===== src/rtl/simpleuart_pkg.sv =====
// Shared UART definitions: receiver FSM states, 8N1 frame constants and the
// default bit period that the transmitter also uses.
package simpleuart_pkg;

  // 50 MHz clock / 115200 baud.
  localparam int DEFAULT_CLK_DIV = 434;

  // 8N1 framing.
  localparam int   DATA_BITS = 8;
  localparam logic START_BIT = 1'b0;
  localparam logic STOP_BIT  = 1'b1;

  typedef enum logic [2:0] {
    ST_IDLE,
    ST_START,
    ST_DATA,
    ST_STOP,
    ST_BREAK
  } rx_state_e;

endpackage


===== src/rtl/simpleuart_rx_if.sv =====
// Byte-side interface of the UART receiver: head byte, valid, pop strobe,
// sticky error flags and their clear. The receiver is the master.
interface simpleuart_rx_if;

  logic [7:0] rx_data;
  logic       rx_valid;
  logic       rx_re;
  logic       rx_frame_err;
  logic       rx_overrun;
  logic       err_clr;

  modport master (
    output rx_data,
    output rx_valid,
    output rx_frame_err,
    output rx_overrun,
    input  rx_re,
    input  err_clr
  );

  modport slave (
    input  rx_data,
    input  rx_valid,
    input  rx_frame_err,
    input  rx_overrun,
    output rx_re,
    output err_clr
  );

endinterface


===== src/rtl/simpleuart_rx_fifo.sv =====
// Show-ahead receive storage. DEPTH=1 gives a single holding register with
// the same push/pop/drop behaviour. A push while full is dropped (and flagged
// on drop) unless a pop happens in the same cycle.
module simpleuart_rx_fifo #(
  parameter int DEPTH = 4,
  parameter int WIDTH = 8
) (
  input  logic             clk,
  input  logic             resetn,
  input  logic             push,
  input  logic [WIDTH-1:0] push_data,
  input  logic             pop,
  output logic             full,
  output logic             empty,
  output logic             drop,
  output logic [WIDTH-1:0] head
);

  localparam int PTR_W = (DEPTH > 1) ? $clog2(DEPTH) : 1;
  localparam int CNT_W = $clog2(DEPTH) + 1;
  localparam int MEM_N = 1 << PTR_W;
  localparam logic [PTR_W-1:0] LAST_PTR = PTR_W'(DEPTH - 1);
  localparam logic [CNT_W-1:0] FULL_CNT = CNT_W'(DEPTH);

  logic [WIDTH-1:0] mem [MEM_N];
  logic [PTR_W-1:0] wr_ptr;
  logic [PTR_W-1:0] rd_ptr;
  logic [CNT_W-1:0] count;
  logic             do_push;
  logic             do_pop;

  assign empty   = (count == '0);
  assign full    = (count == FULL_CNT);
  // A pop on an empty FIFO is ignored; a pop frees the slot for a same-cycle push.
  assign do_pop  = pop & ~empty;
  assign do_push = push & (~full | do_pop);
  assign drop    = push & full & ~do_pop;
  assign head    = empty ? '0 : mem[rd_ptr];

  // Pointer and occupancy bookkeeping; pointers wrap at DEPTH-1.
  // NOTE: sequential state uses non-blocking assignments so every flop samples pre-edge values.
  always_ff @(posedge clk) begin
    if (!resetn) begin
      wr_ptr <= '0;
      rd_ptr <= '0;
      count  <= '0;
    end else begin
      if (do_push) wr_ptr <= (wr_ptr == LAST_PTR) ? '0 : wr_ptr + 1'b1;
      if (do_pop)  rd_ptr <= (rd_ptr == LAST_PTR) ? '0 : rd_ptr + 1'b1;
      case ({do_push, do_pop})
        2'b10:   count <= count + CNT_W'(1);
        2'b01:   count <= count - CNT_W'(1);
        default: count <= count;
      endcase
    end
  end

  // Storage write port.
  // NOTE: the data array is not reset; head is masked to zero while empty instead.
  always_ff @(posedge clk) begin
    if (do_push) mem[wr_ptr] <= push_data;
  end

endmodule


===== src/rtl/simpleuart_rx.sv =====
// 8N1 UART receiver with sticky frame-error / overrun flags.
// Build option: define SIMPLEUART_RX_FIFO_EN for a FIFO_DEPTH-entry receive
// FIFO; otherwise storage is a single holding register.
module simpleuart_rx
  import simpleuart_pkg::*;
#(
  parameter int CLK_DIV    = DEFAULT_CLK_DIV,
  parameter int FIFO_DEPTH = 4
) (
  input  logic clk,
  input  logic resetn,
  input  logic uart_rx,
  simpleuart_rx_if.master bus
);

`ifdef SIMPLEUART_RX_FIFO_EN
  localparam int DEPTH = FIFO_DEPTH;
`else
  localparam int DEPTH = 1;
`endif

  // Start edge waits half a bit so later samples land near mid-bit.
  localparam logic [15:0] HALF_LOAD = 16'(CLK_DIV / 2 - 1);
  localparam logic [15:0] FULL_LOAD = 16'(CLK_DIV - 1);

  logic       sync1;
  logic       sync2;
  logic       rx_prev;
  logic       start_edge;
  logic       tick;

  rx_state_e  state;
  rx_state_e  state_nxt;
  logic [15:0] bit_cnt;
  logic [15:0] bit_cnt_nxt;
  logic [2:0] bit_idx;
  logic [2:0] bit_idx_nxt;
  logic [7:0] shift;
  logic [7:0] shift_nxt;
  logic       push;
  logic       frame_err_set;

  logic       fifo_full;
  logic       fifo_empty;
  logic       fifo_drop;
  logic [7:0] fifo_head;
  logic       frame_err;
  logic       overrun;

  // Two-flop synchronizer plus one history flop for falling-edge detection;
  // all reset to the idle line level so reset release never looks like a start.
  always_ff @(posedge clk) begin
    if (!resetn) begin
      sync1   <= 1'b1;
      sync2   <= 1'b1;
      rx_prev <= 1'b1;
    end else begin
      sync1   <= uart_rx;
      sync2   <= sync1;
      rx_prev <= sync2;
    end
  end

  assign start_edge = rx_prev & ~sync2;
  assign tick       = (bit_cnt == '0);

  // FSM state and datapath registers.
  always_ff @(posedge clk) begin
    if (!resetn) begin
      state   <= ST_IDLE;
      bit_cnt <= '0;
      bit_idx <= '0;
      shift   <= '0;
    end else begin
      state   <= state_nxt;
      bit_cnt <= bit_cnt_nxt;
      bit_idx <= bit_idx_nxt;
      shift   <= shift_nxt;
    end
  end

  // Next-state, bit timing and push / frame-error decisions.
  // NOTE: every signal gets a default first so no path leaves it unassigned (no latches).
  always_comb begin
    state_nxt     = state;
    bit_cnt_nxt   = bit_cnt;
    bit_idx_nxt   = bit_idx;
    shift_nxt     = shift;
    push          = 1'b0;
    frame_err_set = 1'b0;

    if (state == ST_START || state == ST_DATA || state == ST_STOP) begin
      bit_cnt_nxt = tick ? FULL_LOAD : bit_cnt - 16'd1;
    end

    case (state)
      ST_IDLE: begin
        if (start_edge) begin
          state_nxt   = ST_START;
          bit_cnt_nxt = HALF_LOAD;
        end
      end
      ST_START: begin
        if (tick) begin
          if (sync2 == START_BIT) begin
            state_nxt   = ST_DATA;
            bit_idx_nxt = '0;
          end else begin
            state_nxt = ST_IDLE;
          end
        end
      end
      ST_DATA: begin
        if (tick) begin
          shift_nxt = {sync2, shift[7:1]};
          if (bit_idx == 3'(DATA_BITS - 1)) state_nxt = ST_STOP;
          else bit_idx_nxt = bit_idx + 3'd1;
        end
      end
      ST_STOP: begin
        if (tick) begin
          if (sync2 == STOP_BIT) begin
            push      = 1'b1;
            state_nxt = ST_IDLE;
          end else begin
            frame_err_set = 1'b1;
            state_nxt     = ST_BREAK;
          end
        end
      end
      ST_BREAK: begin
        if (sync2) state_nxt = ST_IDLE;
      end
      default: state_nxt = ST_IDLE;
    endcase
  end

  simpleuart_rx_fifo #(
    .DEPTH (DEPTH),
    .WIDTH (8)
  ) u_fifo (
    .clk       (clk),
    .resetn    (resetn),
    .push      (push),
    .push_data (shift),
    .pop       (bus.rx_re),
    .full      (fifo_full),
    .empty     (fifo_empty),
    .drop      (fifo_drop),
    .head      (fifo_head)
  );

  // Sticky error flags; a new event wins over a same-cycle clear.
  always_ff @(posedge clk) begin
    if (!resetn) begin
      frame_err <= 1'b0;
      overrun   <= 1'b0;
    end else begin
      frame_err <= frame_err_set | (frame_err & ~bus.err_clr);
      overrun   <= fifo_drop     | (overrun   & ~bus.err_clr);
    end
  end

  assign bus.rx_data      = fifo_head;
  assign bus.rx_valid     = ~fifo_empty;
  assign bus.rx_frame_err = frame_err;
  assign bus.rx_overrun   = overrun;

endmodule


===== src/flat_wrapper.sv =====
// flat-port wrapper written by rule: the top's interface ports become plain ports
module simpleuart_rx_flat import simpleuart_pkg::*;
#(
  parameter int CLK_DIV    = DEFAULT_CLK_DIV,
  parameter int FIFO_DEPTH = 4
)
  (clk, resetn, uart_rx, bus_rx_data, bus_rx_valid, bus_rx_frame_err, bus_rx_overrun, bus_rx_re, bus_err_clr);
  simpleuart_rx_if bus_i ();
  input  logic clk;
  input  logic resetn;
  input  logic uart_rx;
  output wire logic [$bits(bus_i.rx_data)-1:0] bus_rx_data;
  output wire logic [$bits(bus_i.rx_valid)-1:0] bus_rx_valid;
  output wire logic [$bits(bus_i.rx_frame_err)-1:0] bus_rx_frame_err;
  output wire logic [$bits(bus_i.rx_overrun)-1:0] bus_rx_overrun;
  input wire logic [$bits(bus_i.rx_re)-1:0] bus_rx_re;
  input wire logic [$bits(bus_i.err_clr)-1:0] bus_err_clr;
  assign bus_rx_data = bus_i.rx_data;
  assign bus_rx_valid = bus_i.rx_valid;
  assign bus_rx_frame_err = bus_i.rx_frame_err;
  assign bus_rx_overrun = bus_i.rx_overrun;
  assign bus_i.rx_re = bus_rx_re;
  assign bus_i.err_clr = bus_err_clr;
  simpleuart_rx #(.CLK_DIV(CLK_DIV), .FIFO_DEPTH(FIFO_DEPTH)) u_core (.clk(clk), .resetn(resetn), .uart_rx(uart_rx), .bus(bus_i));
endmodule

===== config.mk =====
export PLATFORM = asap7
export DESIGN_NAME = simpleuart_rx_flat
export DESIGN_NICKNAME = d
export VERILOG_FILES = /design/src/rtl/simpleuart_pkg.sv /design/src/rtl/simpleuart_rx_if.sv /design/src/rtl/simpleuart_rx_fifo.sv /design/src/rtl/simpleuart_rx.sv /design/src/flat_wrapper.sv
export SDC_FILE = /design/constraint.sdc
export NUM_CORES = 1
export LEC_CHECK = 0
export ABC_AREA = 1
export BUFFER_PORTS_ARGS = -buffer_cell BUFx2_ASAP7_75t_R
export CORE_UTILIZATION = 50
export CORNER = BC
export CTS_CLUSTER_SIZE = 28
export DETAILED_ROUTE_END_ITERATION = 8
export PLACE_DENSITY = 0.69
export SETUP_SLACK_MARGIN = 40.0
export SKIP_LAST_GASP = 1
export SYNTH_ARGS = -nofsm -noshare
export SYNTH_HDL_FRONTEND = slang
export SYNTH_SLANG_ARGS = --single-unit

===== constraint.sdc =====
# times in ps, capacitances in fF
create_clock -name clk -period 390 [get_ports clk]
set_input_delay 19.5 -clock clk [delete_from_list [all_inputs] [get_ports clk]]
set_output_delay 19.5 -clock clk [all_outputs]
set_load 0.5 [all_outputs]

==> metrics.md, run 1 <==
| Metric | Value |
|---|---|
| Comb power frac | 0.515 |
| M4 wire length | 26 um |
| Arrival time of the worst setup path | 248 ps |
| Yosys reg bits | 44 |
| Placed insts | 365 |
| Synth area leaders | DFFHQNx1 34%, NAND2x1 11%, AOI21x1 9.1% |
| Synth cell types | 28 |
| Post-CTS setup buffers | 0 |
| Clock H-tree levels | 2 |
| P per Cell Area | 18280 mW/mm^2 |
| Post-route cell area | 40.58 sq um |
| Share of power burned in registers | 0.329 |
| Relative slew slack | 0.4854 |
| FILL cells | 404 |
| Multi-input logic area | 21.49 sq um |
| DRT iter0 DRCs | 33 |
| Unrepaired setup endpoints after global routing | false |
| TNS Setup | 0 ps |
| Max Slew Vio Count | 0 |
| Vias per cell | 5.700 |
| Crit path cell chain | INVx3 > AOI21x1 > OAI21x1 > INVx1 > OAI21x1 > AOI21x1 |
| Die area | 113.0 sq um |
| Clock latency on the worst-skew pair | 41 ps |
| Clock power share | 0.155 |
| Fin util | 0.5646 |
| CP Launch Type | register |
| Mean routed wirelength per cell | 1.374 um |
| Final Hold Viols | 0 |
| CTS root buf | BUFx2 |
| Crit. End Element | register |
| Mapped Cells | 297 |
| Nets | 319 |
| DR DRC count | 0 |
| IO Count | 16 |
| Die Span X | 10.63 um |
| Outcome | finished clean |
| Fmax | 4581 MHz |
| CORE AREA | 71.86 sq um |
| Post-layout minimum cycle time | 218.3 ps |
| Fraction of layout instances using a drive strength above 1 | 0.2032 |
| DP Wirelength | 407.1 um |
| CTS tree | built |
| M3 wire len | 245 um |
| Post-synth top flop | DFFHQNx1 |
| Global-route usage over all layers | 0.06353 |
| Grt ovf | 0 |
| Setup violators final | 0 |
| Placed cell area | 39.35 sq um |
| Max Cap Viol | 0 |
| Leakage power | 0.02429 uW |
| Post-synth top area share | 0.3446 |
| CP max FO | 14 |
| Row count | 31 |
| Num CTS Buffers | 5 |
| Crit path required time | 419 ps |
| Worst-path clk slew | 31 ps |
| DRT Pass-1 Iters | 2 |
| Wl on M2 | 230 um |
| Height of the die | 10.63 um |
| Seq/Total Area, Yosys | 0.3446 |
| Initial Util | 0.5182 |
| Mean post-synth cell area | 0.1254 sq um |
| Maximum VDD drop | 3569 uV |
| Cell Count, Final, Fillers Out | 377 |
| GPL Wtd Cong | 0.5467 |
| Vias post-DR | 2149 |
| Actual slew at the worst max-slew pin | 164.7 ps |
| Synth warn | 2 |
| Async set-or-reset flop fraction in the synthesized netlist | 0 |
| Hold slack | 3.550 ps |
| Sw Pwr | 338.7 uW |
| Final ANT Viol Nets | 0 |
| Tightest Hold Check Type | primary input to register |
| Synth-to-Final Area Change | 8.967% |
| Int Power | 403.2 uW |
| Synthesized Nets | 302 |
| Vias in the first global route | 2143 |
| Net Sw Frac | 0.4565 |
| Clk buf depth | 2 |
| Syn Std Cell Area | 37.24 sq um |
| FF+latch area | 12.83 sq um |
| Worst path slowest cell | DFFHQNx1 |
| Largest net degree at the start of global routing | 20 |
| Post-route clock period utilization | 0.5597 |
| Critical path type | register to register |
| Critical path's largest stage delay | 64 ps |
| PortBufs | 15 |
| # clock sinks | 44 |
| Cell accounting for the most synthesized area | DFFHQNx1 |
| FF-to-FF setup slack | 172 ps |
| First-pass GRT wire length | 927 um |
| Post-Route WL | 518 um |
| Final Skew | 3.673 ps |
| Antenna fix cells | 0 |
-- synthesized netlist by cell type, types with 5 or more instances --
cell type  number
NAND2x1        46
DFFHQNx1       44
INVx1          44
NOR2x1         36
AOI21x1        29
OAI21x1        25
NAND3x1        11
NAND2x2         9
AO21x1          5
NOR2x2          5
XOR2x2          5
-- final timing paths --
| path | start | to | depth (start not counted) |
|---|---|---|---|
| setup / recovery | u_core.state[2] | u_core.state[1] | 6 |
| hold / removal | resetn | u_core.sync2 | 3 |
| setup reg to reg | u_core.state[2] | u_core.state[1] | 6 |
| hold reg to reg | u_core.sync1 | u_core.sync2 | 1 |
-- metal layers --
layer / up-vias / part of all wire / track usage
M7: - / 0 / 0
M1: 958 / - / -
M5: 0 / 0.031 / 0.02039
M3: 52 / 0.47 / 0.1244
M4: 13 / 0.050 / 0.01814
M6: 0 / 0 / 0
M2: 1126 / 0.44 / 0.1457
-- cell type report --
class,count,share of cell area
Clock buffer,7,0.02048
Clock inverter,1,0.002515
Inverter,47,0.05246
Multi-Input combinational cell,197,0.5296
Sequential cell,44,0.3162
Tap cell,62,0.04456
Timing Repair Buffer,19,0.03414
-- flip-flops by register name, indices dropped and copies added, names as in the netlist --
signal,flops
u_core.bus.rx_overrun,1
u_core.u_fifo.mem,8
u_core.shift,8
u_core.bit_idx,3
u_core.u_fifo.full,1
u_core.state,3
u_core.rx_prev,1
u_core.bus.rx_frame_err,1
u_core.sync1,1
u_core.sync2,1
u_core.bit_cnt,16
-- timing repair --
item / 4_1_cts / 5_1_grt
gates resized for setup: 0 / 0
hold buffers: 3 / 1
endpoints found under the setup margin: 0 / 0
endpoints found under the hold margin: 9 / 1
-- stage by stage --
stage | setup slack, ps | total power [uW]
4_1_cts | 172.6 | 747.0
3_5_place_dp | 178.8 | 635.1
2_1_floorplan | 198.9 | 609.6
5_1_grt | 164.9 | 772.9
6_report | 171.7 | 741.9
3_3_place_gp | 180.9 | 633.4
-- power groups by stage --
stage               Combinational (uW)  Clock, uW  Sequential [uW]
finish                             382        115              244
global route                       403        123              247
CTS                                385        117              245
detailed placement                 383          0              252
global placement                   382          0              251
floorplan                          364          0              246
-- placed cells by master (no fill, tap or decap), drive strengths merged --
| cell type | count |
|---|---|
| OA21 | 1 |
| AND3 | 5 |
| BUF | 26 |
| AO21 | 5 |
| OR2 | 4 |
| XOR2 | 5 |
| OR3 | 2 |
| XNOR2 | 2 |
| NOR2 | 41 |
| AND2 | 4 |
| INV | 48 |
| OA22 | 1 |
| NAND3 | 11 |
| AND4 | 3 |
| OAI21 | 25 |
| DFFHQN | 44 |
| NOR3 | 4 |
| AOI21 | 29 |
| NAND2 | 55 |
-- worst max-delay path, delay by kind of cell, from the launching register on --
kind	cells	cell delay, ps
compound gates	4	103
buf+inv	2	36
flops	1	64
-- cells by family after synthesis --
logic type,synth area share
simple gates,0.3594
compound gates,0.1875
xor+xnor,0.03015
buf+inv,0.07831
flops,0.3446
Power figures use the tool's default switching activity.
==> run 2, diff against run 1 <==
Settings changed: ABC_AREA 1 to 0, PLACE_DENSITY 0.69 to 0.7.
Clock period 390 ps to 217 ps, I/O delays scaled along.
==> metrics.md, run 2 <==
| Metric | Value |
|---|---|
| Outcome | finished clean |
| Cell accounting for the most synthesized area | DFFHQNx1 |
| GPL Wtd Cong | 0.5177 |
| Largest register FFs | 16 |
| Leakage power | 0.02757 uW |
| R2R Path Start | u_core.bit_cnt[1] |
| Syn Std Cell Area | 30.60 sq um |
| Async set-or-reset flop fraction in the synthesized netlist | 0 |
| DR DRC count | 0 |
| DRT Pass-1 Iters | 3 |
| Area fraction in compound gates after synthesis | 0.1720 |
| Most common cell on crit path | AND4x1 |
| Die area | 96.49 sq um |
| Synth area leaders | DFFHQNx1 42%, OA21x2 6.0%, XNOR2x2 5.2% |
| CORE AREA | 58.79 sq um |
| Height of the die | 9.823 um |
| Critical path type | register to register |
| Maximum VDD drop | 8925 uV |
| Initial Util | 0.5206 |
| Num CTS Buffers | 5 |
| Actual slew at the worst max-slew pin | 77.21 ps |
| Final Skew | 4.319 ps |
| Synthesized Nets | 233 |
| Crit path launch | u_core.bit_cnt[1] |
| Global-route usage over all layers | 0.06432 |
| Synthesized-area fraction occupied by adder cells | 0 |
| Seq/Total Area, Yosys | 0.4192 |
| FF-to-FF setup slack | 30 ps |
| Stages on worst setup path | 5 |
| CTS tree | built |
| Synth-to-Final Area Change | 21.63% |
| Critical path's largest stage delay | 45 ps |
| Worst path slowest cell | DFFHQNx1 |
| Crit path required time | 250 ps |
| DP Wirelength | 322 um |
| Fraction of the mapped netlist area in simple logic gates | 0.2806 |
| Critical Path Sink | u_core.state[0] |
| Setup violators final | 0 |
| Commonest cells after routing, fill and taps aside | 44 x DFFHQNx1, 35 x BUFx3, 24 x BUFx2 |
| Synth cell types | 26 |
| Xor and xnor fraction of the mapped netlist area | 0.05241 |
| Synth warn | 2 |
| FILL cells | 314 |
| Post-synth top area share | 0.4192 |
| Vias per cell | 6.264 |
| Largest family of logic cells by synthesized area | simple AND/OR/NAND/NOR gates |
| Clock H-tree levels | 2 |
| Max Cap Viol | 0 |
| Mapped Cells | 228 |
| Grt ovf | 0 |
| Post-route cell area | 37.22 sq um |
| DRT iter0 DRCs | 24 |
| Mean post-synth cell area | 0.1342 sq um |
| Largest regs | u_core.bit_cnt: 16 flops, u_core.shift: 8 flops, u_core.u_fifo.mem: 8 flops |
| Arrival time of the worst setup path | 220 ps |
| Row count | 28 |
| Clk buf depth | 2 |
| CTS root buf | BUFx2 |
| P per Cell Area | 37640 mW/mm^2 |
| Crit path cell chain | AND4x1 > AND4x2 > OA211x2 > AND4x1 > AO21x2 |
| Vias in the first global route | 1880 |
| Final ANT Viol Nets | 0 |
| Largest Register | u_core.bit_cnt |
| Crit. End Element | register |
| Largest net degree at the start of global routing | 32 |
| Hold Crit Start | resetn |
| CP max FO | 8 |
| Unrepaired setup endpoints after global routing | true |
| Nets | 281 |
| Fmax | 5351 MHz |
| R2R cell count | 5 |
| Post-Route WL | 499 um |
| Worst path bufs/invs | 0 |
| Max Slew Vio Count | 0 |
| Cell with the most instances after synthesis | DFFHQNx1 |
| Most common cell after layout, fill and taps aside | DFFHQNx1 |
| Yosys reg bits | 44 |
| PortBufs | 15 |
| Most instantiated cells after synthesis | 44 x DFFHQNx1, 21 x INVx1, 18 x OA21x2 |
| Antenna fix cells | 0 |
| Final Hold Viols | 0 |
| Fraction of layout instances using a drive strength above 1 | 0.4621 |
| Relative slew slack | 0.7587 |
| Post-layout minimum cycle time | 186.9 ps |
| Die Span X | 9.823 um |
| CP delay by family, top | simple AND/OR/NAND/NOR gates |
| CP Launch Type | register |
| TNS Setup | 0 ps |
| Tightest Hold Check Type | primary input to register |
| Vias post-DR | 2086 |
| Mean routed wirelength per cell | 1.498 um |
| # clock sinks | 44 |
| First-pass GRT wire length | 819 um |
| RR Endpoint | u_core.state[0] |
| Worst-path clk slew | 31 ps |
| IO Count | 16 |
| Placed cell area | 33.26 sq um |
| Post-synth top flop | DFFHQNx1 |
| Post-route clock period utilization | 0.8612 |
| Clock latency on the worst-skew pair | 41 ps |
run 2: cell count changes in the layout (fill, tap and decap cells not counted), sizes merged, moves of 10 or more:
| cell | previous run | this run |
|---|---|---|
| BUF | 26 | 63 |
| AND3 | 5 | 16 |
| NOR2 | 41 | 16 |
| INV | 48 | 21 |
| OAI21 | 25 | 1 |
| AND4 | 3 | 14 |
| NAND3 | 11 | 1 |
| NAND2 | 55 | 18 |
| AOI21 | 29 | 5 |
| OA21 | 1 | 18 |
| OA211 | 0 | 13 |
run 2: through the flow:
stage	power, uW	util	worst slack, ps	instances	hold slack, ps
2_1_floorplan	1001	-	27.63	228	15.40
3_3_place_gp	1048	0.5657	15.07	300	27.06
3_5_place_dp	1050	0.5657	13.99	300	27.00
4_1_cts	1323	0.6143	33.54	326	0.2027
5_1_grt	1441	0.6332	25.47	333	1.158
6_report	1401	0.6332	30.12	333	0.4318
run 2: logic make-up after synthesis:
group / count (synthesis)
AND/OR/NAND/NOR: 89
AO/OA/AOI/OAI: 50
flip-flops: 44
buffers and inverters: 35
XOR/XNOR: 10
run 2: cell type report:
type                       count  area (sq um)  share of cell area
multi-input combinational    149         16.18              0.4348
timing repair buffer          55         4.666              0.1253
clock buffer                   8        0.9914             0.02664
tap                           56         1.633             0.04387
sequential                    44         12.83              0.3447
inverter                      21        0.9185             0.02468
run 2: worst min-delay path by stage:
stage,end,cells past startpoint
after floorplan,u_core.sync1,1
after global placement,u_core.sync1,2
after detailed placement,u_core.sync1,2
after CTS,u_core.rx_prev,2
after global routing,u_core.bus.rx_frame_err,4
final,u_core.sync2,2
run 2: report_power, final:
group	switching, uW	internal (uW)	total, uW
combinational	339	416	755
clock	101	109	211
sequential	35.9	400	436
total	476	925	1400
run 2: timing repair:
action                     4_1_cts  5_1_grt
setup endpoints to repair       36       32
hold endpoints to repair         3        0
setup buffers                   15        7
pin swaps                       10       11
gates resized for setup          4        7
hold buffers                     3        0
run 2: per-layer routing:
layer | GRT usage | wire [um] | vias up | share of wire
M2 | 0.1487 | 209 | 1141 | 0.42
M6 | 0 | 0 | 0 | 0
M3 | 0.1278 | 250 | 60 | 0.50
M5 | 0.01344 | 7 | 0 | 0.014
M7 | 0 | 0 | - | 0
M1 | - | - | 874 | -
M4 | 0.02206 | 32 | 11 | 0.064
==> run 3, diff against run 2 <==
Settings changed: PLACE_DENSITY 0.7 to 0.72.
Clock period 217 ps to 170 ps, I/O delays scaled along.
==> metrics.md, run 3 (synthesis results as in run 2) <==
| Metric | Value |
|---|---|
| Antenna fix cells | 0 |
| Max Cap Viol | 0 |
| Initial Util | 0.5206 |
| R2R Path Start | u_core.bit_cnt[4] |
| Unrepaired setup endpoints after global routing | true |
| Height of the die | 9.823 um |
| Most common cell after layout, fill and taps aside | BUFx3 |
| Leakage power | 0.03130 uW |
| Placed insts | 332 |
| Largest regs | u_core.bit_cnt: 16 flops, u_core.shift: 8 flops, u_core.u_fifo.mem: 8 flops |
| Largest register FFs | 16 |
| RR Endpoint | u_core.bit_idx[2] |
| Critical path type | register to register |
| R2R cell count | 6 |
| GPL Wtd Cong | 0.5057 |
| Actual slew at the worst max-slew pin | 47.01 ps |
| Commonest cells after routing, fill and taps aside | 60 x BUFx3, 43 x DFFHQNx1, 20 x INVx1 |
| FILL cells | 329 |
| Final Skew | 4.079 ps |
| Mean routed wirelength per cell | 1.479 um |
| CTS tree | built |
| Final Hold Viols | 0 |
| Die Span X | 9.823 um |
| IO Count | 16 |
| DR DRC count | 0 |
| Clock H-tree levels | 2 |
| Die area | 96.49 sq um |
| PortBufs | 15 |
| First-pass GRT wire length | 891 um |
| Outcome | complete, but fails checks |
| CP max FO | 8 |
| Worst-path clk slew | 30 ps |
| CP Launch Type | register |
| Largest Register | u_core.bit_cnt |
| Row count | 28 |
| DRT iter0 DRCs | 35 |
| Relative slew slack | 0.8531 |
| Synth-to-Final Area Change | 30.64% |
| Max Slew Vio Count | 0 |
| Clock latency on the worst-skew pair | 41 ps |
| Maximum VDD drop | 12600 uV |
| Failing checks | negative setup slack |
| Vias in the first global route | 2009 |
| Fin util | 0.6801 |
| Largest net degree at the start of global routing | 14 |
| Crit path launch | u_core.bit_cnt[4] |
| Tightest Hold Check Type | primary input to register |
| Grt ovf | 0 |
| Final ANT Viol Nets | 0 |
| CTS root buf | BUFx2 |
| Cell Count, Final, Fillers Out | 361 |
| FF-to-FF setup slack | -14 ps |
| Crit. End Element | register |
| # clock sinks | 44 |
| Critical Path Sink | u_core.bit_idx[2] |
| Setup violators final | 35 |
| CORE AREA | 58.79 sq um |
| Arrival time of the worst setup path | 217 ps |
| Clk buf depth | 2 |
| Num CTS Buffers | 5 |
| Global-route usage over all layers | 0.07002 |
| Post-route clock period utilization | 1.084 |
| DP Wirelength | 357.6 um |
| DRT Pass-1 Iters | 3 |
| Hold depth | 3 |
| Post-Route WL | 534 um |
| Final worst slack | -14.33 ps |
| Post-layout minimum cycle time | 184.3 ps |
| Fmax | 5425 MHz |
| Vias post-DR | 2200 |
| P per Cell Area | 45570 mW/mm^2 |
| Nets | 309 |
| Hold slack | 1.738 ps |
| Vias per cell | 6.094 |
| Crit path required time | 203 ps |
| Fraction of layout instances using a drive strength above 1 | 0.5279 |
-- run 3: cell types whose count changed in the layout (fill, tap and decap cells not counted), moves of 3 or more --
| cell | delta |
|---|---|
| BUFx6f | +8 |
| AND2x2 | +3 |
| BUFx3 | +25 |
| NOR2x2 | +5 |
| NOR2x1 | -5 |
| AND2x4 | -3 |
| BUFx2 | -5 |
-- run 3: cell type report --
cell class | instances | area [sq um] | area share
Inverter | 21 | 0.9331 | 0.02334
Sequential cell | 44 | 12.85 | 0.3213
Clock inverter | 1 | 0.07290 | 0.001823
Multi-Input combinational cell | 149 | 16.17 | 0.4044
Tap cell | 56 | 1.633 | 0.04085
Clock buffer | 7 | 0.6707 | 0.01678
Timing Repair Buffer | 83 | 7.655 | 0.1915
-- run 3: routing by layer --
layer,GRT usage,routed length (um),vias up
M1,-,-,930
M2,0.1676,230,1170
M3,0.1371,256,91
M4,0.01914,39,9
M5,0.01561,8,0
M6,0,0,0
M7,0,0,-
-- run 3: how the worst min path moves through the flow --
| stage | start | slack (ps) | end |
|---|---|---|---|
| final | resetn | 2 | u_core.bit_cnt[6] |
| after floorplan | uart_rx | 13 | u_core.sync1 |
| after CTS | resetn | 0.5 | u_core.bit_cnt[6] |
| after global placement | uart_rx | 25 | u_core.sync1 |
| after global routing | uart_rx | 0.5 | u_core.sync1 |
| after detailed placement | uart_rx | 25 | u_core.sync1 |
-- run 3: worst max-delay path: stages, from the launching register on --
cell and delay, ps:
DFFHQNx1 46, AND4x1 31, AND4x1 27, BUFx6f 16, OA21x2 19, AND3x1 19
OA211x2 19
-- run 3: report_power, final --
part / internal (uW) / switching (uW) / leakage (uW) / total, uW
logic: 612 / 428 / 0.0239 / 1040
clock network: 90.8 / 129 / 0.000538 / 220
registers: 512 / 50.4 / 0.00685 / 562
total: 1210 / 607 / 0.0313 / 1820
-- run 3: through the flow --
stage / setup slack [ps] / power [uW] / setup TNS, ps / cell area (sq um)
after floorplan: -19.10 / 1284 / -303.0 / 30.79
after global placement: -13.24 / 1487 / -283.4 / 36.46
after detailed placement: -16.28 / 1492 / -335.2 / 36.46
after CTS: -13.48 / 1778 / -294.0 / 39.21
after global routing: -19.65 / 1877 / -524.7 / 39.98
final: -14.33 / 1822 / -321.4 / 39.98
-- run 3: what timing repair did --
item                       4_1_cts  5_1_grt
hold endpoints to repair        11        0
pin swaps                        7        9
cloned                           1        0
hold buffers                     7        0
setup endpoints to repair       50       50
resized for setup               19        8
setup buffers                   10        3
